This design was run with modified .lib files in place of the original ASAP7 PDK's. Gate delays, capacitances and power were changed (see the excerpt below), so these are not the results of the original ASAP7. The PDK's .lef, .gds and wire RC files are unchanged.

==> config.mk <==
export PLATFORM = asap7
export DESIGN_NAME = seq_pattern_gen
export DESIGN_NICKNAME = d
export VERILOG_FILES = /design/src/rtl/seq_pattern_gen.sv
export SDC_FILE = /design/constraint.sdc
export NUM_CORES = 1
export LEC_CHECK = 0
export BUFFER_PORTS_ARGS = -buffer_cell BUFx2_ASAP7_75t_R
export CORE_AREA = 1 1 9.6 9.8
export CORNER = TC
export DETAILED_ROUTE_END_ITERATION = 8
export DIE_AREA = 0 0 10.6 10.8
export PLACE_DENSITY = 0.73
export SYNTH_ARGS = -nofsm -noshare
export SYNTH_HDL_FRONTEND = slang
export SYNTH_SLANG_ARGS = --single-unit
export TC_NLDM_LIB_FILES = /design/modified/asap7sc7p5t_AO_RVT_TT_nldm_211120.lib /design/modified/asap7sc7p5t_INVBUF_RVT_TT_nldm_220122.lib /design/modified/asap7sc7p5t_OA_RVT_TT_nldm_211120.lib /design/modified/asap7sc7p5t_SIMPLE_RVT_TT_nldm_211120.lib /design/modified/asap7sc7p5t_SEQ_RVT_TT_nldm_220123.lib
==> constraint.sdc <==
# times in ps, capacitances in fF
create_clock -name clk -period 480 [get_ports clk]
set_clock_uncertainty 15 [all_clocks]
set_input_delay 24 -clock clk [delete_from_list [all_inputs] [get_ports clk]]
set_output_delay 24 -clock clk [all_outputs]
set_load 10 [all_outputs]
==> src/rtl/seq_pattern_gen.sv <==
// seq_pattern_gen: serial MSB-first pattern transmitter with repeat,
// inter-frame gaps and a start/busy/done handshake.
module seq_pattern_gen #(
    parameter int PAT_W = 8,
    parameter int LEN_W = 4,
    parameter int CNT_W = 4
) (
    input  logic             clk,
    input  logic             reset,
    input  logic             start,
    input  logic             abort,
    input  logic [PAT_W-1:0] pattern,
    input  logic [LEN_W-1:0] len,
    input  logic [CNT_W-1:0] repeats,
    input  logic [CNT_W-1:0] gap,
    output logic             dout,
    output logic             dout_valid,
    output logic             busy,
    output logic             done
);

    typedef enum logic [1:0] {
        IDLE,
        SEND,
        GAP
    } state_t;

    localparam logic [LEN_W-1:0] LEN_MAX = LEN_W'(PAT_W);
    localparam logic [LEN_W-1:0] LEN_ONE = LEN_W'(1);
    localparam logic [CNT_W-1:0] CNT_ONE = CNT_W'(1);

    state_t           state;
    logic [PAT_W-1:0] pat_q;
    logic [LEN_W-1:0] len_q;
    logic [CNT_W-1:0] gap_q;
    logic [LEN_W-1:0] bit_idx;
    logic [CNT_W-1:0] frame_cnt;
    logic [CNT_W-1:0] gap_cnt;
    logic [LEN_W-1:0] len_eff;
    logic [LEN_W-1:0] len_top;

    // Shift-based bit pick avoids an index wider than the pattern.
    function automatic logic pick(
        input logic [PAT_W-1:0] p,
        input logic [LEN_W-1:0] idx
    );
        logic [PAT_W-1:0] s;
        s = p >> idx;
        return s[0];
    endfunction

    // Clamp the requested length: 0 or oversize means a full pattern.
    always_comb begin
        len_eff = len;
        if (len == '0 || len > LEN_MAX) begin
            len_eff = LEN_MAX;
        end
        len_top = len_eff - LEN_ONE;
    end

    // Transmit FSM; every output is a register written here.
    always_ff @(posedge clk or posedge reset) begin
        if (reset) begin
            state      <= IDLE;
            pat_q      <= '0;
            len_q      <= '0;
            gap_q      <= '0;
            bit_idx    <= '0;
            frame_cnt  <= '0;
            gap_cnt    <= '0;
            dout       <= 1'b0;
            dout_valid <= 1'b0;
            busy       <= 1'b0;
            done       <= 1'b0;
        end else begin
            done <= 1'b0;
            unique case (state)
                IDLE: begin
                    dout       <= 1'b0;
                    dout_valid <= 1'b0;
                    busy       <= 1'b0;
                    if (start && !abort) begin
                        pat_q      <= pattern;
                        len_q      <= len_eff;
                        gap_q      <= gap;
                        frame_cnt  <= repeats;
                        bit_idx    <= len_top;
                        dout       <= pick(pattern, len_top);
                        dout_valid <= 1'b1;
                        busy       <= 1'b1;
                        state      <= SEND;
                    end
                end
                SEND: begin
                    if (abort) begin
                        state      <= IDLE;
                        dout       <= 1'b0;
                        dout_valid <= 1'b0;
                        busy       <= 1'b0;
                    end else if (bit_idx != '0) begin
                        bit_idx <= bit_idx - LEN_ONE;
                        dout    <= pick(pat_q, bit_idx - LEN_ONE);
                    end else if (frame_cnt != '0) begin
                        frame_cnt <= frame_cnt - CNT_ONE;
                        if (gap_q != '0) begin
                            state      <= GAP;
                            gap_cnt    <= gap_q - CNT_ONE;
                            dout       <= 1'b0;
                            dout_valid <= 1'b0;
                        end else begin
                            bit_idx <= len_q - LEN_ONE;
                            dout    <= pick(pat_q, len_q - LEN_ONE);
                        end
                    end else begin
                        state      <= IDLE;
                        dout       <= 1'b0;
                        dout_valid <= 1'b0;
                        busy       <= 1'b0;
                        done       <= 1'b1;
                    end
                end
                GAP: begin
                    if (abort) begin
                        state      <= IDLE;
                        dout       <= 1'b0;
                        dout_valid <= 1'b0;
                        busy       <= 1'b0;
                    end else if (gap_cnt != '0) begin
                        gap_cnt <= gap_cnt - CNT_ONE;
                    end else begin
                        state      <= SEND;
                        bit_idx    <= len_q - LEN_ONE;
                        dout       <= pick(pat_q, len_q - LEN_ONE);
                        dout_valid <= 1'b1;
                    end
                end
                default: begin
                    state      <= IDLE;
                    dout       <= 1'b0;
                    dout_valid <= 1'b0;
                    busy       <= 1'b0;
                end
            endcase
        end
    end

endmodule

==> asap7_excerpts/config.mk <==
# From asap7/config.mk (excerpt)
# A value set with ?= is a default, which the design's own settings replace.
export DONT_USE_CELLS          = *x1p*_ASAP7* *xp*_ASAP7*
export DONT_USE_CELLS          += SDF* ICG*
export PLACE_DENSITY ?= 0.60
export MIN_ROUTING_LAYER       ?= M2
export MIN_CLK_ROUTING_LAYER   ?= M4
export MAX_ROUTING_LAYER       ?= M7
==> asap7_excerpts/tech.lef <==
# From asap7/lef/asap7_tech_1x_201209.lef (excerpt)
LAYER M2
  TYPE ROUTING ;
  DIRECTION HORIZONTAL ;
  WIDTH 0.018 ;
  PITCH 0.045 0.036 ;
END M2
LAYER M3
  TYPE ROUTING ;
  DIRECTION VERTICAL ;
  PITCH 0.036 ;
  WIDTH 0.018 ;
END M3
LAYER M4
  TYPE ROUTING ;
  DIRECTION HORIZONTAL ;
  PITCH 0.048 ;
  WIDTH 0.024 ;
END M4
LAYER M5
  TYPE ROUTING ;
  DIRECTION VERTICAL ;
  PITCH 0.048 ;
  WIDTH 0.024 ;
END M5
LAYER M6
  TYPE ROUTING ;
  DIRECTION HORIZONTAL ;
  PITCH 0.064 ;
  WIDTH 0.032 ;
END M6
LAYER M7
  TYPE ROUTING ;
  DIRECTION VERTICAL ;
  PITCH 0.064 ;
  WIDTH 0.032 ;
  TYPE ROUTING ;
  DIRECTION VERTICAL ;
END M7
# From asap7/lef/asap7sc7p5t_28_R_1x_220121a.lef (excerpt)
SITE asap7sc7p5t
  CLASS CORE ;
  SIZE 0.054 BY 0.270 ;
END asap7sc7p5t
==> asap7_excerpts/setRC.tcl <==
# From asap7/setRC.tcl (excerpt)
# Resistance in kohm and capacitance in fF, per um of wire. Final timing uses extracted values instead.
set_layer_rc -layer M2 -resistance 4.62311E-02 -capacitance 1.84542E-01
set_layer_rc -layer M3 -resistance 3.63251E-02 -capacitance 1.53955E-01
set_layer_rc -layer M4 -resistance 2.03083E-02 -capacitance 1.89434E-01
set_layer_rc -layer M5 -resistance 1.93005E-02 -capacitance 1.71593E-01
set_layer_rc -layer M6 -resistance 1.18619E-02 -capacitance 1.76146E-01
set_layer_rc -layer M7 -resistance 1.25311E-02 -capacitance 1.47030E-01
set_wire_rc -signal -resistance 3.23151E-02 -capacitance 1.73323E-01
set_wire_rc -clock -resistance 5.13971E-02 -capacitance 1.44549E-01
==> asap7_excerpts/modified/cells.lib <==
/* modified .lib (not the original values) */
/* Excerpt of the modified library that the flow read. Cells: for some kinds of gate, the type with
   the most total area after synthesis of the first run. It also covers part of the worst setup path
   after synthesis of the first run. Delay tables are given for some arcs of that path, cut to the
   rows and columns near its slews and loads. Of an arc's conditions, only those that set its delay
   on the path are kept. Further tables are examples, with their first few index points only. All
   files have the units and conditions of the first. Other cells, attributes and tables are omitted.
   */
/* /design/modified/asap7sc7p5t_AO_RVT_TT_nldm_211120.lib (modified) */
library (asap7sc7p5t_AO_RVT_TT_nldm_211120) {
  delay_model : table_lookup;
  capacitive_load_unit (1,ff);
  leakage_power_unit : "1pW";
  time_unit : "1ps";
  voltage_unit : "1V";
  nom_voltage : 0.7;
  lu_table_template (delay_template_7x7_x1) {
    variable_1 : input_net_transition;
    variable_2 : total_output_net_capacitance;
  }
  cell (AO21x1_ASAP7_75t_R) {
    area : 0.08748;
    leakage_power () {
      value : 65.5198;
    }
    pin (Y) {
      direction : output;
      function : "(A1 * A2) + (B)";
      max_capacitance : 46.08;
    }
    pin (A1) {
      direction : input;
      capacitance : 0.494862;
      rise_capacitance : 0.494862;
      fall_capacitance : 0.487256;
    }
    pin (A2) {
      direction : input;
      capacitance : 0.507318;
      rise_capacitance : 0.507318;
      fall_capacitance : 0.506953;
    }
    pin (B) {
      direction : input;
      capacitance : 0.507956;
      rise_capacitance : 0.502414;
      fall_capacitance : 0.507956;
    }
  }
  cell (AO21x2_ASAP7_75t_R) {
    area : 0.10206;
    pin (Y) {
      direction : output;
      function : "(A1 * A2) + (B)";
      max_capacitance : 92.16;
      timing () {
        related_pin : "A2";
        timing_sense : positive_unate;
        timing_type : combinational;
        cell_fall (delay_template_7x7_x1) {
          index_1 ("5, 10, 20");
          index_2 ("1.44, 2.88, 5.76, 11.52");
          values ( \
            "24.0061, 27.522, 33.347, 43.6151", \
            "25.4554, 28.9964, 34.8624, 44.9612", \
            "28.5627, 32.0909, 37.9232, 48.214" \
          );
        }
      }
    }
    pin (A1) {
      direction : input;
      capacitance : 0.495142;
      rise_capacitance : 0.495142;
      fall_capacitance : 0.488402;
    }
    pin (A2) {
      direction : input;
      capacitance : 0.508902;
      rise_capacitance : 0.508902;
      fall_capacitance : 0.508544;
    }
    pin (B) {
      direction : input;
      capacitance : 0.509477;
      rise_capacitance : 0.503033;
      fall_capacitance : 0.509477;
    }
  }
}
/* /design/modified/asap7sc7p5t_INVBUF_RVT_TT_nldm_220122.lib (modified) */
library (asap7sc7p5t_INVBUF_RVT_TT_nldm_211120) {
  lu_table_template (delay_template_7x7_x1) {
    variable_1 : input_net_transition;
    variable_2 : total_output_net_capacitance;
  }
  cell (BUFx2_ASAP7_75t_R) {
    area : 0.0729;
    leakage_power () {
      value : 106.412;
    }
    pin (Y) {
      direction : output;
      function : "A";
      max_capacitance : 92.16;
    }
    pin (A) {
      direction : input;
      capacitance : 0.59305;
      rise_capacitance : 0.59305;
      fall_capacitance : 0.592995;
    }
  }
  cell (BUFx6f_ASAP7_75t_R) {
    area : 0.1458;
    pin (Y) {
      direction : output;
      function : "A";
      max_capacitance : 184.32;
      timing () {
        related_pin : "A";
        timing_sense : positive_unate;
        timing_type : combinational;
        cell_rise (delay_template_7x7_x1) {
          index_1 ("20, 40");
          index_2 ("2.88, 5.76, 11.52");
          values ( \
            "18.9365, 21.2469, 25.3182", \
            "23.7219, 26.1031, 30.2191" \
          );
        }
      }
    }
    pin (A) {
      direction : input;
      capacitance : 1.33519;
      rise_capacitance : 1.33388;
      fall_capacitance : 1.33519;
    }
  }
  cell (INVx1_ASAP7_75t_R) {
    area : 0.04374;
    leakage_power () {
      value : 30.6953;
    }
    pin (Y) {
      direction : output;
      function : "!A";
      max_capacitance : 46.08;
    }
    pin (A) {
      direction : input;
      capacitance : 0.768711;
      rise_capacitance : 0.768711;
      fall_capacitance : 0.768362;
    }
  }
  cell (INVx3_ASAP7_75t_R) {
    area : 0.0729;
    pin (Y) {
      direction : output;
      function : "!A";
      max_capacitance : 92.16;
      timing () {
        related_pin : "A";
        timing_sense : negative_unate;
        timing_type : combinational;
        cell_rise (delay_template_7x7_x1) {
          index_1 ("20, 40, 80");
          index_2 ("2.88, 5.76");
          values ( \
            "16.7756, 22.7309", \
            "22.7197, 30.8619", \
            "30.7187, 41.9082" \
          );
        }
      }
    }
    pin (A) {
      direction : input;
      capacitance : 2.19091;
      rise_capacitance : 2.18952;
      fall_capacitance : 2.19091;
    }
  }
}
/* /design/modified/asap7sc7p5t_OA_RVT_TT_nldm_211120.lib (modified) */
library (asap7sc7p5t_OA_RVT_TT_nldm_211120) {
  lu_table_template (delay_template_7x7_x1) {
    variable_1 : input_net_transition;
    variable_2 : total_output_net_capacitance;
  }
  power_lut_template (power_template_7x7_x1) {
    variable_1 : input_transition_time;
    variable_2 : total_output_net_capacitance;
  }
  cell (OA211x2_ASAP7_75t_R) {
    area : 0.11664;
    pin (Y) {
      direction : output;
      function : "(A1 * B * C) + (A2 * B * C)";
      max_capacitance : 92.16;
      timing () {
        related_pin : "C";
        timing_sense : positive_unate;
        timing_type : combinational;
        when : "(A1 * !A2 * B)";
        cell_rise (delay_template_7x7_x1) {
          index_1 ("10, 20, 40, 80");
          index_2 ("1.44, 2.88");
          values ( \
            "33.109, 37.9686", \
            "35.2853, 40.1344", \
            "39.0782, 43.9457", \
            "45.0794, 50.0682" \
          );
        }
      }
    }
    pin (A1) {
      direction : input;
      capacitance : 0.497854;
      rise_capacitance : 0.492785;
      fall_capacitance : 0.497854;
    }
    pin (A2) {
      direction : input;
      capacitance : 0.527246;
      rise_capacitance : 0.526984;
      fall_capacitance : 0.527246;
    }
    pin (B) {
      direction : input;
      capacitance : 0.401688;
      rise_capacitance : 0.401688;
      fall_capacitance : 0.3953;
    }
    pin (C) {
      direction : input;
      capacitance : 0.412543;
      rise_capacitance : 0.412543;
      fall_capacitance : 0.403773;
    }
  }
  cell (OA21x2_ASAP7_75t_R) {
    area : 0.10206;
    leakage_power () {
      value : 145.814;
    }
    pin (Y) {
      direction : output;
      function : "(A1 * B) + (A2 * B)";
      max_capacitance : 92.16;
      internal_power () {
        related_pin : "B";
        when : "(!A1 * A2)";
        rise_power (power_template_7x7_x1) {
          index_1 ("5, 10");
          index_2 ("1.44, 2.88, 5.76");
          values ( \
            "0.0892486, 0.0935615, 0.0979373", \
            "0.087346, 0.0915288, 0.0960164" \
          );
        }
      }
    }
    pin (A1) {
      direction : input;
      capacitance : 0.565778;
      rise_capacitance : 0.558088;
      fall_capacitance : 0.565778;
    }
    pin (A2) {
      direction : input;
      capacitance : 0.596589;
      rise_capacitance : 0.595602;
      fall_capacitance : 0.596589;
    }
    pin (B) {
      direction : input;
      capacitance : 0.584107;
      rise_capacitance : 0.584107;
      fall_capacitance : 0.576413;
    }
  }
}
/* /design/modified/asap7sc7p5t_SIMPLE_RVT_TT_nldm_211120.lib (modified) */
library (asap7sc7p5t_SIMPLE_RVT_TT_nldm_211120) {
  lu_table_template (delay_template_7x7_x1) {
    variable_1 : input_net_transition;
    variable_2 : total_output_net_capacitance;
  }
  power_lut_template (power_template_7x7_x1) {
    variable_1 : input_transition_time;
    variable_2 : total_output_net_capacitance;
  }
  cell (AND3x1_ASAP7_75t_R) {
    area : 0.08748;
    leakage_power () {
      value : 85.646;
    }
    pin (Y) {
      direction : output;
      function : "(A * B * C)";
      max_capacitance : 46.08;
    }
    pin (A) {
      direction : input;
      capacitance : 0.513087;
      rise_capacitance : 0.512519;
      fall_capacitance : 0.513087;
    }
    pin (B) {
      direction : input;
      capacitance : 0.481123;
      rise_capacitance : 0.481123;
      fall_capacitance : 0.470758;
    }
    pin (C) {
      direction : input;
      capacitance : 0.480492;
      rise_capacitance : 0.480492;
      fall_capacitance : 0.469171;
    }
  }
  cell (AND4x1_ASAP7_75t_R) {
    area : 0.10206;
    pin (Y) {
      direction : output;
      function : "(A * B * C * D)";
      max_capacitance : 46.08;
      timing () {
        related_pin : "B";
        timing_sense : positive_unate;
        timing_type : combinational;
        cell_rise (delay_template_7x7_x1) {
          index_1 ("40, 80");
          index_2 ("0.72, 1.44, 2.88");
          values ( \
            "35.9918, 40.2275, 47.1541", \
            "42.4616, 46.7971, 54.0959" \
          );
        }
      }
    }
    pin (A) {
      direction : input;
      capacitance : 0.517319;
      rise_capacitance : 0.516313;
      fall_capacitance : 0.517319;
    }
    pin (B) {
      direction : input;
      capacitance : 0.480693;
      rise_capacitance : 0.480693;
      fall_capacitance : 0.470817;
    }
    pin (C) {
      direction : input;
      capacitance : 0.477894;
      rise_capacitance : 0.477894;
      fall_capacitance : 0.466398;
    }
    pin (D) {
      direction : input;
      capacitance : 0.493968;
      rise_capacitance : 0.493968;
      fall_capacitance : 0.482678;
    }
  }
  cell (NAND2x1_ASAP7_75t_R) {
    area : 0.08748;
    leakage_power () {
      value : 75.7255;
    }
    pin (Y) {
      direction : output;
      function : "(!A) + (!B)";
      max_capacitance : 46.08;
      timing () {
        related_pin : "A";
        timing_sense : negative_unate;
        timing_type : combinational;
        cell_rise (delay_template_7x7_x1) {
          index_1 ("5, 10");
          index_2 ("0.72, 1.44, 2.88");
          values ( \
            "8.09414, 10.4062, 14.9158", \
            "9.43215, 11.8201, 16.3146" \
          );
        }
      }
      internal_power () {
        related_pin : "B";
        rise_power (power_template_7x7_x1) {
          index_1 ("5, 10");
          index_2 ("0.72, 1.44, 2.88");
          values ( \
            "0.155116, 0.161286, 0.166284", \
            "0.149014, 0.153848, 0.15944" \
          );
        }
      }
    }
    pin (A) {
      direction : input;
      capacitance : 1.17832;
      rise_capacitance : 1.17832;
      fall_capacitance : 1.13523;
    }
    pin (B) {
      direction : input;
      capacitance : 1.17849;
      rise_capacitance : 1.17672;
      fall_capacitance : 1.17849;
    }
  }
  cell (NOR2x1_ASAP7_75t_R) {
    area : 0.08748;
    leakage_power () {
      value : 38.5695;
    }
    pin (Y) {
      direction : output;
      function : "(!A * !B)";
      max_capacitance : 46.08;
      timing () {
        related_pin : "A";
        timing_sense : negative_unate;
        timing_type : combinational;
        cell_rise (delay_template_7x7_x1) {
          index_1 ("5, 10, 20");
          index_2 ("0.72, 1.44, 2.88");
          values ( \
            "7.21701, 9.39869, 13.6966", \
            "8.38622, 10.5851, 14.9054", \
            "10.2426, 12.6894, 17.0329" \
          );
        }
      }
    }
    pin (A) {
      direction : input;
      capacitance : 0.911238;
      rise_capacitance : 0.877006;
      fall_capacitance : 0.911238;
    }
    pin (B) {
      direction : input;
      capacitance : 0.925634;
      rise_capacitance : 0.925634;
      fall_capacitance : 0.923386;
    }
  }
  cell (OR3x1_ASAP7_75t_R) {
    area : 0.08748;
    leakage_power () {
      value : 51.369;
    }
    pin (Y) {
      direction : output;
      function : "(A) + (B) + (C)";
      max_capacitance : 46.08;
    }
    pin (A) {
      direction : input;
      capacitance : 0.68615;
      rise_capacitance : 0.68615;
      fall_capacitance : 0.683718;
    }
    pin (B) {
      direction : input;
      capacitance : 0.641552;
      rise_capacitance : 0.628422;
      fall_capacitance : 0.641552;
    }
    pin (C) {
      direction : input;
      capacitance : 0.641884;
      rise_capacitance : 0.627529;
      fall_capacitance : 0.641884;
    }
  }
  cell (OR4x1_ASAP7_75t_R) {
    area : 0.10206;
    pin (Y) {
      direction : output;
      function : "(A) + (B) + (C) + (D)";
      max_capacitance : 46.08;
      timing () {
        related_pin : "C";
        timing_sense : positive_unate;
        timing_type : combinational;
        cell_fall (delay_template_7x7_x1) {
          index_1 ("10, 20");
          index_2 ("0.72, 1.44");
          values ( \
            "38.503, 42.7365", \
            "40.6054, 44.8548" \
          );
        }
      }
    }
    pin (A) {
      direction : input;
      capacitance : 0.691563;
      rise_capacitance : 0.691563;
      fall_capacitance : 0.687298;
    }
    pin (B) {
      direction : input;
      capacitance : 0.640152;
      rise_capacitance : 0.627646;
      fall_capacitance : 0.640152;
    }
    pin (C) {
      direction : input;
      capacitance : 0.635421;
      rise_capacitance : 0.622954;
      fall_capacitance : 0.635421;
    }
    pin (D) {
      direction : input;
      capacitance : 0.657989;
      rise_capacitance : 0.643559;
      fall_capacitance : 0.657989;
    }
  }
  cell (TIEHIx1_ASAP7_75t_R) {
    area : 0.04374;
    leakage_power () {
      value : 0.482258;
    }
    pin (H) {
      direction : output;
      function : "1";
    }
  }
  cell (XNOR2x2_ASAP7_75t_R) {
    area : 0.16038;
    leakage_power () {
      value : 125.365;
    }
    pin (Y) {
      direction : output;
      function : "(A * B) + (!A * !B)";
      max_capacitance : 92.16;
      timing () {
        related_pin : "A";
        timing_sense : positive_unate;
        timing_type : combinational;
        when : "B";
        cell_rise (delay_template_7x7_x1) {
          index_1 ("5, 10");
          index_2 ("1.44, 2.88");
          values ( \
            "19.6628, 22.9812", \
            "20.6995, 24.0175" \
          );
        }
      }
    }
    pin (A) {
      direction : input;
      capacitance : 1.07965;
      rise_capacitance : 1.07492;
      fall_capacitance : 1.07965;
    }
    pin (B) {
      direction : input;
      capacitance : 1.04379;
      rise_capacitance : 1.04379;
      fall_capacitance : 0.927705;
    }
  }
}
/* /design/modified/asap7sc7p5t_SEQ_RVT_TT_nldm_220123.lib (modified) */
library (asap7sc7p5t_SEQ_RVT_TT_nldm_220123) {
  lu_table_template (delay_template_7x7) {
    variable_1 : input_net_transition;
    variable_2 : total_output_net_capacitance;
  }
  power_lut_template (passive_power_template_7x1) {
    variable_1 : input_transition_time;
  }
  cell (DFFASRHQNx1_ASAP7_75t_R) {
    area : 0.37908;
    leakage_power () {
      value : 262.585;
    }
    pin (QN) {
      direction : output;
      function : "IQN";
      max_capacitance : 46.08;
      timing () {
        related_pin : "CLK";
        timing_sense : non_unate;
        timing_type : rising_edge;
        cell_rise (delay_template_7x7) {
          index_1 ("5, 10");
          index_2 ("1.44, 2.88, 5.76");
          values ( \
            "68.3318, 78.6519, 95.7215", \
            "70.4167, 80.7438, 97.8145" \
          );
        }
      }
    }
    pin (CLK) {
      direction : input;
      capacitance : 0.467528;
      rise_capacitance : 0.467528;
      fall_capacitance : 0.465707;
      internal_power () {
        when : "(!D * !RESETN * !SETN * !QN)";
        rise_power (passive_power_template_7x1) {
          index_1 ("5, 10");
          values ( \
            "0.20026, 0.198081" \
          );
        }
      }
    }
    pin (D) {
      direction : input;
      capacitance : 0.567296;
      rise_capacitance : 0.567296;
      fall_capacitance : 0.564343;
    }
    pin (RESETN) {
      direction : input;
      capacitance : 0.747188;
      rise_capacitance : 0.747188;
      fall_capacitance : 0.744697;
    }
    pin (SETN) {
      direction : input;
      capacitance : 1.09024;
      rise_capacitance : 1.08801;
      fall_capacitance : 1.09024;
    }
    ff (IQN,IQNN) {
      clear : "!SETN";
      clocked_on : "CLK";
      next_state : "!D";
      preset : "!RESETN";
    }
  }
}
Results with the modified .lib:
* Yosys cells after proc, flatten, opt, wreduce, memory -nomap -nowiden *
Cells that the tools add are included.

operators by class
  shift-type cells = 3
  add/subtract/negate cells = 6
  reductions and logical operators = 19
  muxes and demuxes = 54
  order comparisons = 1
  eq/ne operators = 17

operators by type and width
  kind                 number
  $mux 4               18
  $shr 8x4->1          3
  $sub 4x1->4 const B  6
  $mux 1               22
  $ne 2x2->1 const B   9
  $pmux 4 s2           2
  $reduce_bool 4->1    4
  $ne 3x3->1 const B   5
  $mux 2               7
  $reduce_and 7->1     2
  $pmux 4 s3           1
  $pmux 1 s3           3
  $pmux 2 s3           1
  $reduce_and 3->1     2
  $reduce_and 5->1     1
  $gt 4x4->1 const B   1
  $logic_not 4->1      1
  $ne 4x4->1 const B   1
  $reduce_and 4->1     1
  $reduce_bool 2->1    2
  $reduce_bool 3->1    1
  $eq 2x1->1 const B   1
  $eq 2x2->1 const B   1
  $logic_not 2->1      1
  other kinds (4)      4

storage, ports and cells
  output and inout bits = 4
  input bits = 24
  word-level logic and storage cells = 111
  flip-flop bits (word level) = 34

* Longest topological paths before layout *
Gate-level depths: netlist of the first run.

  depth after elaboration = 7
  gate-level depth with buffers = 9
  gate-level depth less buffers = 7

* Worst setup path after synthesis of the first run *
No wires, ideal clock.

  path type = reg-to-reg
  start point = register bit_idx[2]
  end point = register gap_cnt[3]
  setup time = 22.8 ps
  required time = 442.2 ps
  period minus slack after synthesis = 343.1 ps
  data arrival time = 305.3 ps
  path buffers = 1
  setup slack = 136.9 ps
  stages on the path, launching flop included = 9
  path through = DFFASRHQNx1 -> AND4x1 -> BUFx6f -> INVx3 -> OR4x1 -> AO21x2 -> INVx3 -> OA211x2 -> AO21x2

on the way
  longest elaborated chain between the ends = 3

ends and longest elaborated chain
  item                               RTL line  source
  start, declared                    36        logic [LEN_W-1:0] bit_idx;
  start signal, assigned             87        bit_idx <= len_top;
  start signal, assigned             101       bit_idx <= bit_idx - LEN_ONE;
  start signal, assigned             111       bit_idx <= len_q - LEN_ONE;
  $reduce_bool 4->1                  100       end else if (bit_idx != '0) begin
  $ne 2x2->1 (no source line)        --
  $reduce_and 7->1 (no source line)  --
  end signal, assigned               107       gap_cnt <= gap_q - CNT_ONE;
  end signal, assigned               129       gap_cnt <= gap_cnt - CNT_ONE;
  end, declared                      38        logic [CNT_W-1:0] gap_cnt;

No other way between the ends.
A chain may end at the register's enable or synchronous reset.

* Final worst setup path of the first run *
  start point = register state[0]
  end point = register gap_cnt[3]

on the way
  longest elaborated chain between the ends = 3
  elaborated cells on any way between the ends = 11
  those cells by class = 8 x eq/ne; 1 x mux; 2 x reduce/logical

ends and longest elaborated chain
  item                                                              RTL line  source
  start, declared                                                   32        state_t state;
  start signal, assigned                                            64        state <= IDLE;
  start signal, assigned                                            91        state <= SEND;
  start signal, assigned                                            96        state <= IDLE;
  $eq 2x2->1 or $eq 2x1->1 (tied branches)                          77        unique case (state)
  $ne 2x2->1 (no source line) or $reduce_bool 2->1 (tied branches)  --
  $reduce_and 7->1 (no source line)                                 --

Several ways; a longest one is shown, not always the timed one.

* The excerpt's cells in the synthesized netlist of the first run *
instances and area
  cell                           number  area (um^2)
  DFFASRHQNx1                    34      12.889
  OA21x2                         21      2.143
  NAND2x1                        21      1.837
  AO21x1                         20      1.750
  OR3x1                          19      1.662
  INVx1                          32      1.400
  OA211x2                        10      1.166
  AND3x1                         11      0.962
  XNOR2x2                        6       0.962
  AND4x1                         8       0.816
  NOR2x1                         8       0.700
  BUFx2                          8       0.583
  OR4x1                          3       0.306
  BUFx6f                         2       0.292
  AO21x2                         2       0.204
  INVx3                          2       0.146
  TIEHIx1                        1       0.044
  types not in the excerpt (15)  54      6.211
  total                          262     34.073

* Cell delays on the worst setup path before layout of the first run *
No wires, ideal clock.

start of the path
  path type = reg-to-reg
  launch clock arrival = 0.0 ps

arcs
  cell         arc      transitions  slew at the input (ps)  fanout  load (fF)  cell delay (ps)  output arrival (ps)
  DFFASRHQNx1  CLK->QN  rise->rise   0.0                     7       5.06       89.5             89.5
  AND4x1       B->Y     rise->rise   69.5                    1       1.33       44.4             133.9
  BUFx6f       A->Y     rise->rise   21.3                    8       6.47       22.1             156.0
  INVx3        A->Y     rise->fall   13.4                    3       2.04       10.6             166.6
  OR4x1        C->Y     fall->fall   10.9                    1       0.51       37.4             204.0
  AO21x2       A2->Y    fall->fall   13.1                    5       4.94       34.2             238.2
  INVx3        A->Y     fall->rise   23.3                    5       3.04       18.1             256.3
  OA211x2      C->Y     rise->rise   20.2                    1       0.50       32.2             288.5
  AO21x2       B->Y     rise->rise   13.2                    1       0.57       16.8             305.3

at the end point
  data arrival time = 305.3 ps
  required time = 442.2 ps
  setup slack = 136.9 ps

Results with the modified .lib:
==> results.yml, run 1 <==
outcome:
  outcome: "finished clean"
cts:
  clock_latency_ps: 51
  clkSinkCount: 34
  clk_pin_slew_ps: 31
  numCtsBuffers: 5
  clockRootBuffer: "BUFx2"
  cts.htree.levels: 2
  cts_buffer_depth: 2
  cts_setup_buffers: 0
  cts_tree: "built"
global_route:
  grt_start_max_net_pins: 35
  grt_pass1_vias: 2416
  grt_usage_pct: 7.566
  grt_pass1_wl_um: 1108
  gr-total-overflow: 0
finish:
  nets: 371
  antenna-diode-count: 0
  drive_above_1_share_pct: 38.51
  fin_area_sq_um: 41.38
  nFillCells: 405
  final_util_pct: 56.13
  area_growth_pct: 21.44
job:
  maxCapViolCount: 0
timing:
  relSlewSlack_pct: 38.21
  setup_violations: 0
  rsz0062_at_grt: "no"
  tns_ps: 0
  fmax_mhz: 2578
  finalMaxSlewViolations: 0
  min_period_over_period_pct: 80.81
  finalHoldViolCount: 0
  timing.final.crit_period_ps: 387.9
  tightestPinTransition_ps: 197.7
power:
  ir_worst_vdd_uv: 1179
  p_per_area_mw_per_mm2: 5401
  leakagePower_nw: 21.28
place:
  place_congestion: 0.5659
  dp.final_hpwl_um: 498.8
  place.port_buffers: 27
  place_area_sq_um: 38.67
routing:
  drc: 0
  drtAntennaViolNets: 0
  avgRoutedWirePerCell_um: 1.621
  wl_m3_um: 332
  wl_m4_um: 58
  drtPass1Iterations: 3
  m2_length_um: 265
  wl_um: 668
  via_per_inst: 6.437
  drt_iter0_markers: 50
  dr_total_vias: 2652
floorplanning:
  io_pins: 28
  start_util_pct: 46.22
  coreArea_sq_um: 73.72
  core.rowCount: 32
  die_width_um: 10.60
  die_y_um: 10.80
  dieArea_sq_um: 114.5
synth:
  synth_top_area_share_pct: 37.83
  yosysSeqAreaShare_pct: 37.83
  synthDominantAreaCellType: "DFFASRHQNx1"
  netlist_instances: 262
  yosysWarnings: 1
  synth.distinct_cells: 32
  synth_seq_cells: 34
  synth.avg_cell_area_sq_um: 0.1300
  synth_area_leaders: "DFFASRHQNx1, OA21x2, NAND2x1"
  synth_area_sq_um: 34.07
setup_path:
  path_class: "flip-flop to flip-flop"
  cp-start-kind: "flip-flop"
  end_kind: "flip-flop"
  worst_ep_arrival_time_ps: 405
  crit_fanout: 10
  required_ps: 497
min_path:
  holdCritPathClass: "input port to flip-flop"
area by class of cell:
class	count	area, sq um	share of cell area, %
Clock buffer	8	0.8165	1.973
Tap cell	64	1.866	4.510
Sequential cell	34	12.89	31.15
Timing Repair Buffer	56	4.126	9.972
Multi-Input combinational cell	179	18.46	44.61
Inverter	37	1.735	4.193
Tie cell	34	1.487	3.594
metal layers:
metal / share of wire [%] / GRT usage [%]
M2: 40 / 17.79
M3: 50 / 14.94
M4: 8.7 / 2.246
M5: 1.9 / 1.963
M6: 0 / 0
M7: 0 / 0
state kept, by name (all words and copies together), names as in the netlist, 2 cells and up:
| register | cells |
|---|---|
| bit_idx | 4 |
| frame_cnt | 4 |
| gap_cnt | 4 |
| gap_q | 4 |
| len_q | 4 |
| pat_q | 8 |
| state | 2 |
per-stage QoR:
step	worst slack, ps	instances	power (W)	hold slack [ps]
after CTS	95.15	412	0.0002233	2.362
after global routing	81.81	412	0.0002332	2.129
after floorplan	136.9	295	0.0001644	18.88
final	92.13	412	0.0002235	3.912
after global placement	106.9	378	0.0001764	37.37
after detailed placement	100.6	378	0.0001772	37.49
cell usage in the layout (no fill, tap or decap), types with 10 or more instances in the layout:
cell type    count
OA21x2          21
OA211x2         10
TIEHIx1         34
OR2x2           10
BUFx2           59
AND3x1          11
OR3x1           19
NAND2x1         21
DFFASRHQNx1     34
AO21x1          20
INVx1           31
repair_timing:
| item | in CTS | in global routing |
|---|---|---|
| hold endpoints to repair | 54 | 0 |
| hold buffers | 26 | 0 |
| resized for setup | 0 | 0 |
cell usage after synthesis:
library cell,n
AOI22x1,4
AO221x1,3
INVx1,32
OA211x2,10
AO222x2,1
BUFx3,1
DFFASRHQNx1,34
XOR2x2,4
OAI22x1,4
AND2x2,9
INVx2,3
BUFx6f,2
OR4x1,3
OA33x2,1
INVx3,2
NOR2x1,8
BUFx2,8
AND3x1,11
AO21x1,20
OR2x2,10
OA21x2,21
AO22x1,2
AO21x2,2
AOI211x1,1
NAND2x1,21
AO32x1,3
AOI21x1,5
OR3x1,19
AND4x1,8
OAI21x1,3
TIEHIx1,1
XNOR2x2,6
where the power goes:
part / switching (W) / internal, W
clock network: 0.0000285 / 0.0000164
registers: 0.0000231 / 0.0000722
logic: 0.0000492 / 0.0000341
total: 0.000101 / 0.000123
worst max-delay path: stages (launching register included):
cell         delay [ps]
DFFASRHQNx1         118
INVx2                49
NAND2x1              32
OR4x1                45
AO21x2               35
INVx3                21
OA211x2              33
AO21x2               17
kinds of logic (layout without fill, tap and decap cells):
logic type,Yosys count,count (layout),share of synthesized area [%]
XOR/XNOR,10,10,4.707
AO/OA/AOI/OAI,80,80,26.14
flip-flops,34,34,37.83
AND/OR/NAND/NOR,89,89,23.32
other,1,34,0.1284
buffers and inverters,48,101,7.873
path summary, 6_finish.rpt:
check	start	endpoint	slack [ps]	cells past startpoint
min in group asynchronous	reset	pat_q[1]$_DFFE_PP0P_	8	3
min reg2reg	frame_cnt[3]$_DFFE_PP0P_	frame_cnt[3]$_DFFE_PP0P_	60	1
max	state[0]$_DFFE_PP0P_	gap_cnt[3]$_DFFE_PP0P_	92	7
max reg2reg	state[0]$_DFFE_PP0P_	gap_cnt[3]$_DFFE_PP0P_	92	7
min	abort	dout_valid$_DFFE_PP0P_	4	4
max in group asynchronous	reset	frame_cnt[0]$_DFFE_PP0P_	397	3
(Power assumes the default switching activity.)
==> inputs of run 2 (changes only) <==
--- a/config.mk
+++ b/config.mk
@@ -5,12 +5,13 @@
 export SDC_FILE = /design/constraint.sdc
 export NUM_CORES = 1
 export LEC_CHECK = 0
+export ABC_AREA = 1
 export BUFFER_PORTS_ARGS = -buffer_cell BUFx2_ASAP7_75t_R
-export CORE_AREA = 1 1 9.6 9.8
+export CORE_AREA = 1 1 10.1 10.3
 export CORNER = TC
 export DETAILED_ROUTE_END_ITERATION = 8
-export DIE_AREA = 0 0 10.6 10.8
-export PLACE_DENSITY = 0.73
+export DIE_AREA = 0 0 11.1 11.3
+export PLACE_DENSITY = 0.76
 export SYNTH_ARGS = -nofsm -noshare
 export SYNTH_HDL_FRONTEND = slang
 export SYNTH_SLANG_ARGS = --single-unit
==> constraint.sdc (replaced) <==
# times in ps, capacitances in fF
create_clock -name clk -period 340 [get_ports clk]
set_clock_uncertainty 15 [all_clocks]
set_input_delay 17 -clock clk [delete_from_list [all_inputs] [get_ports clk]]
set_output_delay 17 -clock clk [all_outputs]
set_load 10 [all_outputs]
Results with the modified .lib:
==> run 2 against run 1 <==
  * The run now ends with hold timing unresolved
  * Critical path depth increased by 1
  * Synthesized cell count up 19%
  * Clock-buffer cell count is 3 lower
  * Worst hold slack worse by 4.6 ps
  * First-iteration DRC count down 22%
  * Largest cell class unchanged
  * Highest routed layer unchanged
==> results.yml, run 2 <==
cts:
  clockRootBuffer: "BUFx2"
  numCtsBuffers: 5
  hold_buffers: 49
  cts_buffer_depth: 2
  cts.htree.levels: 2
  clock_latency_ps: 54
  clkSinkCount: 34
  cts_tree: "built"
  ctsResizeCount: 0
  cts_setup_buffers: 0
  clk_pin_slew_ps: 38
synth:
  synth.distinct_cells: 30
  synth_area_leaders: "DFFASRHQNx1, NOR2x1, NOR3x1"
  yosysSeqAreaShare_pct: 33.36
  async_reset_ff_share_pct: 100.0
  synthDominantAreaCellType: "DFFASRHQNx1"
  netlist_instances: 313
  synth_ff_type: "DFFASRHQNx1"
  synth_top_area_share_pct: 33.36
  synth_seq_cells: 34
  synth_common_cells: "NOR2x1, INVx1, DFFASRHQNx1"
  synth_area_sq_um: 38.64
  yosysWarnings: 1
  yosysMostFrequentCell: "NOR2x1"
  synth.avg_cell_area_sq_um: 0.1234
place:
  dp.cells: 437
  place_area_sq_um: 43.80
  place_congestion: 0.5765
  dp.final_hpwl_um: 504.7
  place.port_buffers: 27
timing:
  setup_violations: 0
  tns_ps: 0
  fmax_mhz: 3232
  finalHoldViolCount: 5
  hold_ws_ps: -0.7135
  relSlewSlack_pct: 38.66
  min_period_over_period_pct: 91.01
  tightestPinTransition_ps: 196.3
  timing.final.crit_period_ps: 309.4
  finalMaxSlewViolations: 0
  rsz0062_at_grt: "no"
setup_path:
  crit_fanout: 10
  r2r_cells: 8
  reg2reg_from: "state[0]$_DFFE_PP0P_"
  path_buf_inv: 2
  cp_cell_sequence: "INVx3 -> NOR2x2 -> INVx5 -> AOI21x1 -> AO21x2 -> NAND2x2 -> NOR2x1 -> AOI21x1"
  reg2reg_to: "gap_cnt[0]$_DFFE_PP0P_"
  path_class: "flip-flop to flip-flop"
  cp_slowest_stage_delay_ps: 103
  cp-start-kind: "flip-flop"
  critPathTopFamily: "flip-flops"
  worst_ep_arrival_time_ps: 329
  cp_slowest_cell: "DFFASRHQNx1"
  required_ps: 360
  crit_path_frequent_cell: "AOI21x1"
  end_kind: "flip-flop"
  r2r_setup_slack_ps: 31
finish:
  fin_area_sq_um: 47.97
  area_growth_pct: 24.15
  layout_common_cells: "NOR2x1, BUFx2, INVx1"
  antenna-diode-count: 0
  largest_reg_flops: 8
  final_util_pct: 57.60
  stdcell_count: 494
  drive_above_1_share_pct: 29.11
  nFillCells: 445
  nets: 449
  regMostFlops: "pat_q"
  final_common_cell: "NOR2x1"
global_route:
  gr-total-overflow: 0
  grt_pass1_vias: 2672
  grt_pass1_wl_um: 1143
  grt_usage_pct: 7.067
  grt_start_max_net_pins: 35
floorplanning:
  die_width_um: 11.10
  start_util_pct: 46.39
  io_pins: 28
  die_y_um: 11.30
  coreArea_sq_um: 83.28
  dieArea_sq_um: 125.4
  core.rowCount: 34
routing:
  via_per_inst: 5.619
  dr_total_vias: 2776
  drt_iter0_markers: 39
  drtPass1Iterations: 4
  avgRoutedWirePerCell_um: 1.348
  drc: 0
  wl_um: 666
  drtAntennaViolNets: 0
power:
  p_sw_w: 0.0003151
  p_per_area_mw_per_mm2: 11830
  comb_power_share_pct: 58.3
  leakagePower_nw: 21.21
  switching_share_pct: 55.55
  p_seq_share_pct: 31.1
  intPower_w: 0.0002521
  ir_worst_vdd_uv: 2751
  p_clk_share_pct: 10.6
outcome:
  outcome: "finished with violations"
  violations: "hold timing"
min_path:
  holdCritPathClass: "input port to async pin"
job:
  maxCapViolCount: 0
## run 2: cell type report
class                           count  area [sq um]  share of cell area, %
Clock inverter                      3        0.2333                 0.4863
Tie cell                           34         1.487                  3.100
Tap cell                           68         1.983                  4.134
Multi-Input combinational cell    225         22.85                  47.63
Clock buffer                        5        0.3645                 0.7599
Sequential cell                    34         12.89                  26.87
Timing Repair Buffer               80         5.949                  12.40
Inverter                           45         2.216                  4.620
## run 2: worst max-delay path by stage
stage	from	endpoint	slack, ps	cells past startpoint
2_1_floorplan	state[0]$_DFFE_PP0P_	gap_cnt[0]$_DFFE_PP0P_	44	8
3_3_place_gp	state[0]$_DFFE_PP0P_	gap_cnt[0]$_DFFE_PP0P_	36	8
3_5_place_dp	state[0]$_DFFE_PP0P_	gap_cnt[0]$_DFFE_PP0P_	30	8
4_1_cts	state[0]$_DFFE_PP0P_	gap_cnt[0]$_DFFE_PP0P_	31	8
5_1_grt	state[0]$_DFFE_PP0P_	gap_cnt[0]$_DFFE_PP0P_	17	8
6_report	state[0]$_DFFE_PP0P_	gap_cnt[0]$_DFFE_PP0P_	31	8
## run 2: kinds of logic after synthesis
| logic type | after synthesis | synth area share (%) |
|---|---|---|
| and+or+nand+nor | 163 | 41.92 |
| AOI/OAI and AO/OA | 58 | 15.55 |
| buffers and inverters | 53 | 7.396 |
| DFF | 34 | 33.36 |
| xor gates and xnor gates | 4 | 1.660 |
| other | 1 | 0.1132 |
## run 2: tightest hold or removal path: cells and delay by family
kind,cells,cell delay [ps]
buf+inv,3,106
## run 2: layer usage
metal  global-route usage [%]  wire (um)
M7                          0          0
M6                          0          0
M5                      1.877         16
M4                      1.970         43
M3                      15.50        350
M2                      14.86        256
## run 2: metrics by stage
step	hold WS, ps	setup slack (ps)	total power (W)
6_report	-0.7135	30.58	0.0005672
2_1_floorplan	8.331	44.35	0.0004543
3_5_place_dp	24.48	29.97	0.0004931
4_1_cts	0.5438	31.44	0.0005671
5_1_grt	2.385	16.86	0.0005952
3_3_place_gp	24.15	36.02	0.0004889
## run 2: power by group through the flow
stage | Clock [W] | Sequential [W] | Combinational (W)
after floorplan | 0 | 0.000170 | 0.000284
after global placement | 0 | 0.000179 | 0.000310
after detailed placement | 0 | 0.000179 | 0.000314
after CTS | 0.0000605 | 0.000176 | 0.000330
after global routing | 0.0000646 | 0.000180 | 0.000350
final | 0.0000601 | 0.000176 | 0.000331
==> inputs of run 3 (changes only) <==
--- a/config.mk
+++ b/config.mk
@@ -5,12 +5,12 @@
 export SDC_FILE = /design/constraint.sdc
 export NUM_CORES = 1
 export LEC_CHECK = 0
-export ABC_AREA = 1
+export ABC_AREA = 0
 export BUFFER_PORTS_ARGS = -buffer_cell BUFx2_ASAP7_75t_R
-export CORE_AREA = 1 1 10.1 10.3
+export CORE_AREA = 1 1 9.6 9.8
 export CORNER = TC
 export DETAILED_ROUTE_END_ITERATION = 8
-export DIE_AREA = 0 0 11.1 11.3
+export DIE_AREA = 0 0 10.6 10.8
 export PLACE_DENSITY = 0.76
 export SYNTH_ARGS = -nofsm -noshare
 export SYNTH_HDL_FRONTEND = slang
Results with the modified .lib:
==> run 3 against run 2 <==
  * Clock-buffer cell count rose by 1
  * Core utilization rose by 2.1 points
  * Power fell by 44%
  * Combinational power fell by 59%
  * Critical endpoint is now bit_idx[0]$_DFFE_PP0P_
  * Register-to-register slack got worse by 24 ps
  * Worst hold slack improved by 3.3 ps
  * Non-clock buffer count rose by 10
  * The run now ends clean
  * Wire length rose by 7.2%
  * Largest power group unchanged
==> results.yml, run 3 (same netlist as run 1, synthesis figures left out) <==
global_route:
  grt_usage_pct: 8.006
  gr-total-overflow: 0
  grt_start_max_net_pins: 35
  grt_pass1_wl_um: 1171
  grt_pass1_vias: 2630
timing:
  setup_ws_ps: 6.203
  tightestPinTransition_ps: 198.6
  min_period_over_period_pct: 98.18
  finalHoldViolCount: 0
  finalMaxSlewViolations: 0
  tns_ps: 0
  setup_violations: 0
  relSlewSlack_pct: 37.95
  timing.final.crit_period_ps: 333.8
  fmax_mhz: 2996
routing:
  via_per_inst: 6.425
  wl_m4_um: 76
  dr_total_vias: 2859
  drt_iter0_markers: 53
  wl_m3_um: 368
  drtAntennaViolNets: 0
  drc: 0
  wl_um: 714
  drtPass1Iterations: 3
  avgRoutedWirePerCell_um: 1.604
  m2_length_um: 256
setup_path:
  worst_ep_arrival_time_ps: 347
  cp_slowest_cell: "DFFASRHQNx1"
  path_buf_inv: 2
  path_class: "flip-flop to flip-flop"
  cp-start-kind: "flip-flop"
  critPathTopFamily: "simple AND/OR/NAND/NOR gates"
  required_ps: 353
  end_kind: "flip-flop"
  crit_fanout: 9
  cp_cell_sequence: "INVx2 -> AND2x2 -> AND3x1 -> OR3x1 -> INVx2 -> AND2x2 -> AOI21x1"
  cp_slowest_stage_delay_ps: 91
cts:
  numCtsBuffers: 5
  clk_pin_slew_ps: 34
  clock_latency_ps: 52
  clockRootBuffer: "BUFx2"
  cts_tree: "built"
  cts_buffer_depth: 2
  clkSinkCount: 34
  ctsResizeCount: 0
  cts.htree.levels: 2
place:
  place.port_buffers: 27
  post-place-ws_ps: 7.248
  dp.cells: 393
  place_congestion: 0.5970
  dp.final_hpwl_um: 510.4
finish:
  final_common_cell: "BUFx2"
  drive_above_1_share_pct: 43.83
  area_growth_pct: 29.10
  layout_common_cells: "BUFx2, DFFASRHQNx1, TIEHIx1"
  regMostFlops: "pat_q"
  final_util_pct: 59.67
  nets: 405
  antenna-diode-count: 0
  stdcell_count: 445
  largest_reg_flops: 8
power:
  p_per_area_mw_per_mm2: 7261
  leakagePower_nw: 24.03
  p_sw_w: 0.0001467
  ir_worst_vdd_uv: 1507
  comb_power_share_pct: 43.0
  p_clk_share_pct: 17.8
  p_seq_share_pct: 39.2
  switching_share_pct: 45.92
  intPower_w: 0.0001727
floorplanning:
  dieArea_sq_um: 114.5
  coreArea_sq_um: 73.72
  io_pins: 28
  die_width_um: 10.60
  die_y_um: 10.80
  start_util_pct: 46.22
  core.rowCount: 32
min_path:
  holdCritPathClass: "input port to async pin"
outcome:
  outcome: "finished clean"
job:
  maxCapViolCount: 0
[run 3: changes by cell type in the layout (fill, tap and decap cells not counted), sizes merged, moves of 11 or more]
cell / before / now
OR3: 1 / 19
NOR2: 98 / 8
BUF: 85 / 96
AOI21: 18 / 5
NOR3: 19 / 0
OA21: 3 / 21
[run 3: metal layers]
layer,track usage (%),vias up,share of wire (%)
M1,-,1110,-
M5,2.001,0,1.8
M4,2.389,9,11
M7,0,-,0
M6,0,0,0
M2,17.97,1565,36
M3,16.57,175,52
[run 3: per-stage QoR]
step | total power (W) | hold slack [ps] | area, sq um
2_1_floorplan | 0.0002321 | 11.88 | 35.53
3_3_place_gp | 0.0002549 | 30.36 | 40.05
3_5_place_dp | 0.0002566 | 30.49 | 40.05
4_1_cts | 0.0003180 | 0.009423 | 43.43
6_report | 0.0003194 | 2.636 | 43.99
5_1_grt | 0.0003344 | 0.2652 | 43.99
[run 3: worst register-to-register path, stage by stage, from the launching register on]
cell and delay [ps]:
DFFASRHQNx1 91, INVx2 30, AND2x2 41, AND3x1 31, OR3x1 38, INVx2 25
AND2x2 28, AOI21x1 12
[run 3: layout make-up]
type,count,area (sq um)
clock buffers,6,0.5395
clock inverters,1,0.07290
fillers,382,29.73
inverters,37,1.750
multi-input cells,179,18.46
flip-flops and latches,34,12.89
well taps,64,1.866
tie cells,34,1.487
repair buffers,90,6.926
[run 3: power by group through the flow]
| stage | sequential, W | combinational (W) | clock [W] |
|---|---|---|---|
| floorplan | 0.000131 | 0.000101 | 0 |
| global placement | 0.000127 | 0.000128 | 0 |
| detailed placement | 0.000128 | 0.000129 | 0 |
| CTS | 0.000125 | 0.000135 | 0.0000574 |
| global route | 0.000127 | 0.000146 | 0.0000616 |
| finish | 0.000125 | 0.000137 | 0.0000568 |
[run 3: final timing paths]
kind | start | end | slack (ps) | cells past startpoint
setup / recovery | state[0]$_DFFE_PP0P_ | bit_idx[0]$_DFFE_PP0P_ | 6 | 7
hold / removal | reset | gap_q[2]$_DFFE_PP0P_ | 3 | 3
setup reg to reg | state[0]$_DFFE_PP0P_ | bit_idx[0]$_DFFE_PP0P_ | 6 | 7
hold reg to reg | frame_cnt[3]$_DFFE_PP0P_ | frame_cnt[3]$_DFFE_PP0P_ | 61 | 1
max in group asynchronous | reset | bit_idx[2]$_DFFE_PP0P_ | 263 | 3
min in group clk | pattern[0] | pat_q[0]$_DFFE_PP0P_ | 3 | 4
[run 3: what timing repair did]
| item | CTS | global route |
|---|---|---|
| hold buffers | 38 | 4 |
| endpoints found under the hold margin | 55 | 4 |
| setup endpoints to repair | 0 | 3 |
| setup buffers | 0 | 3 |
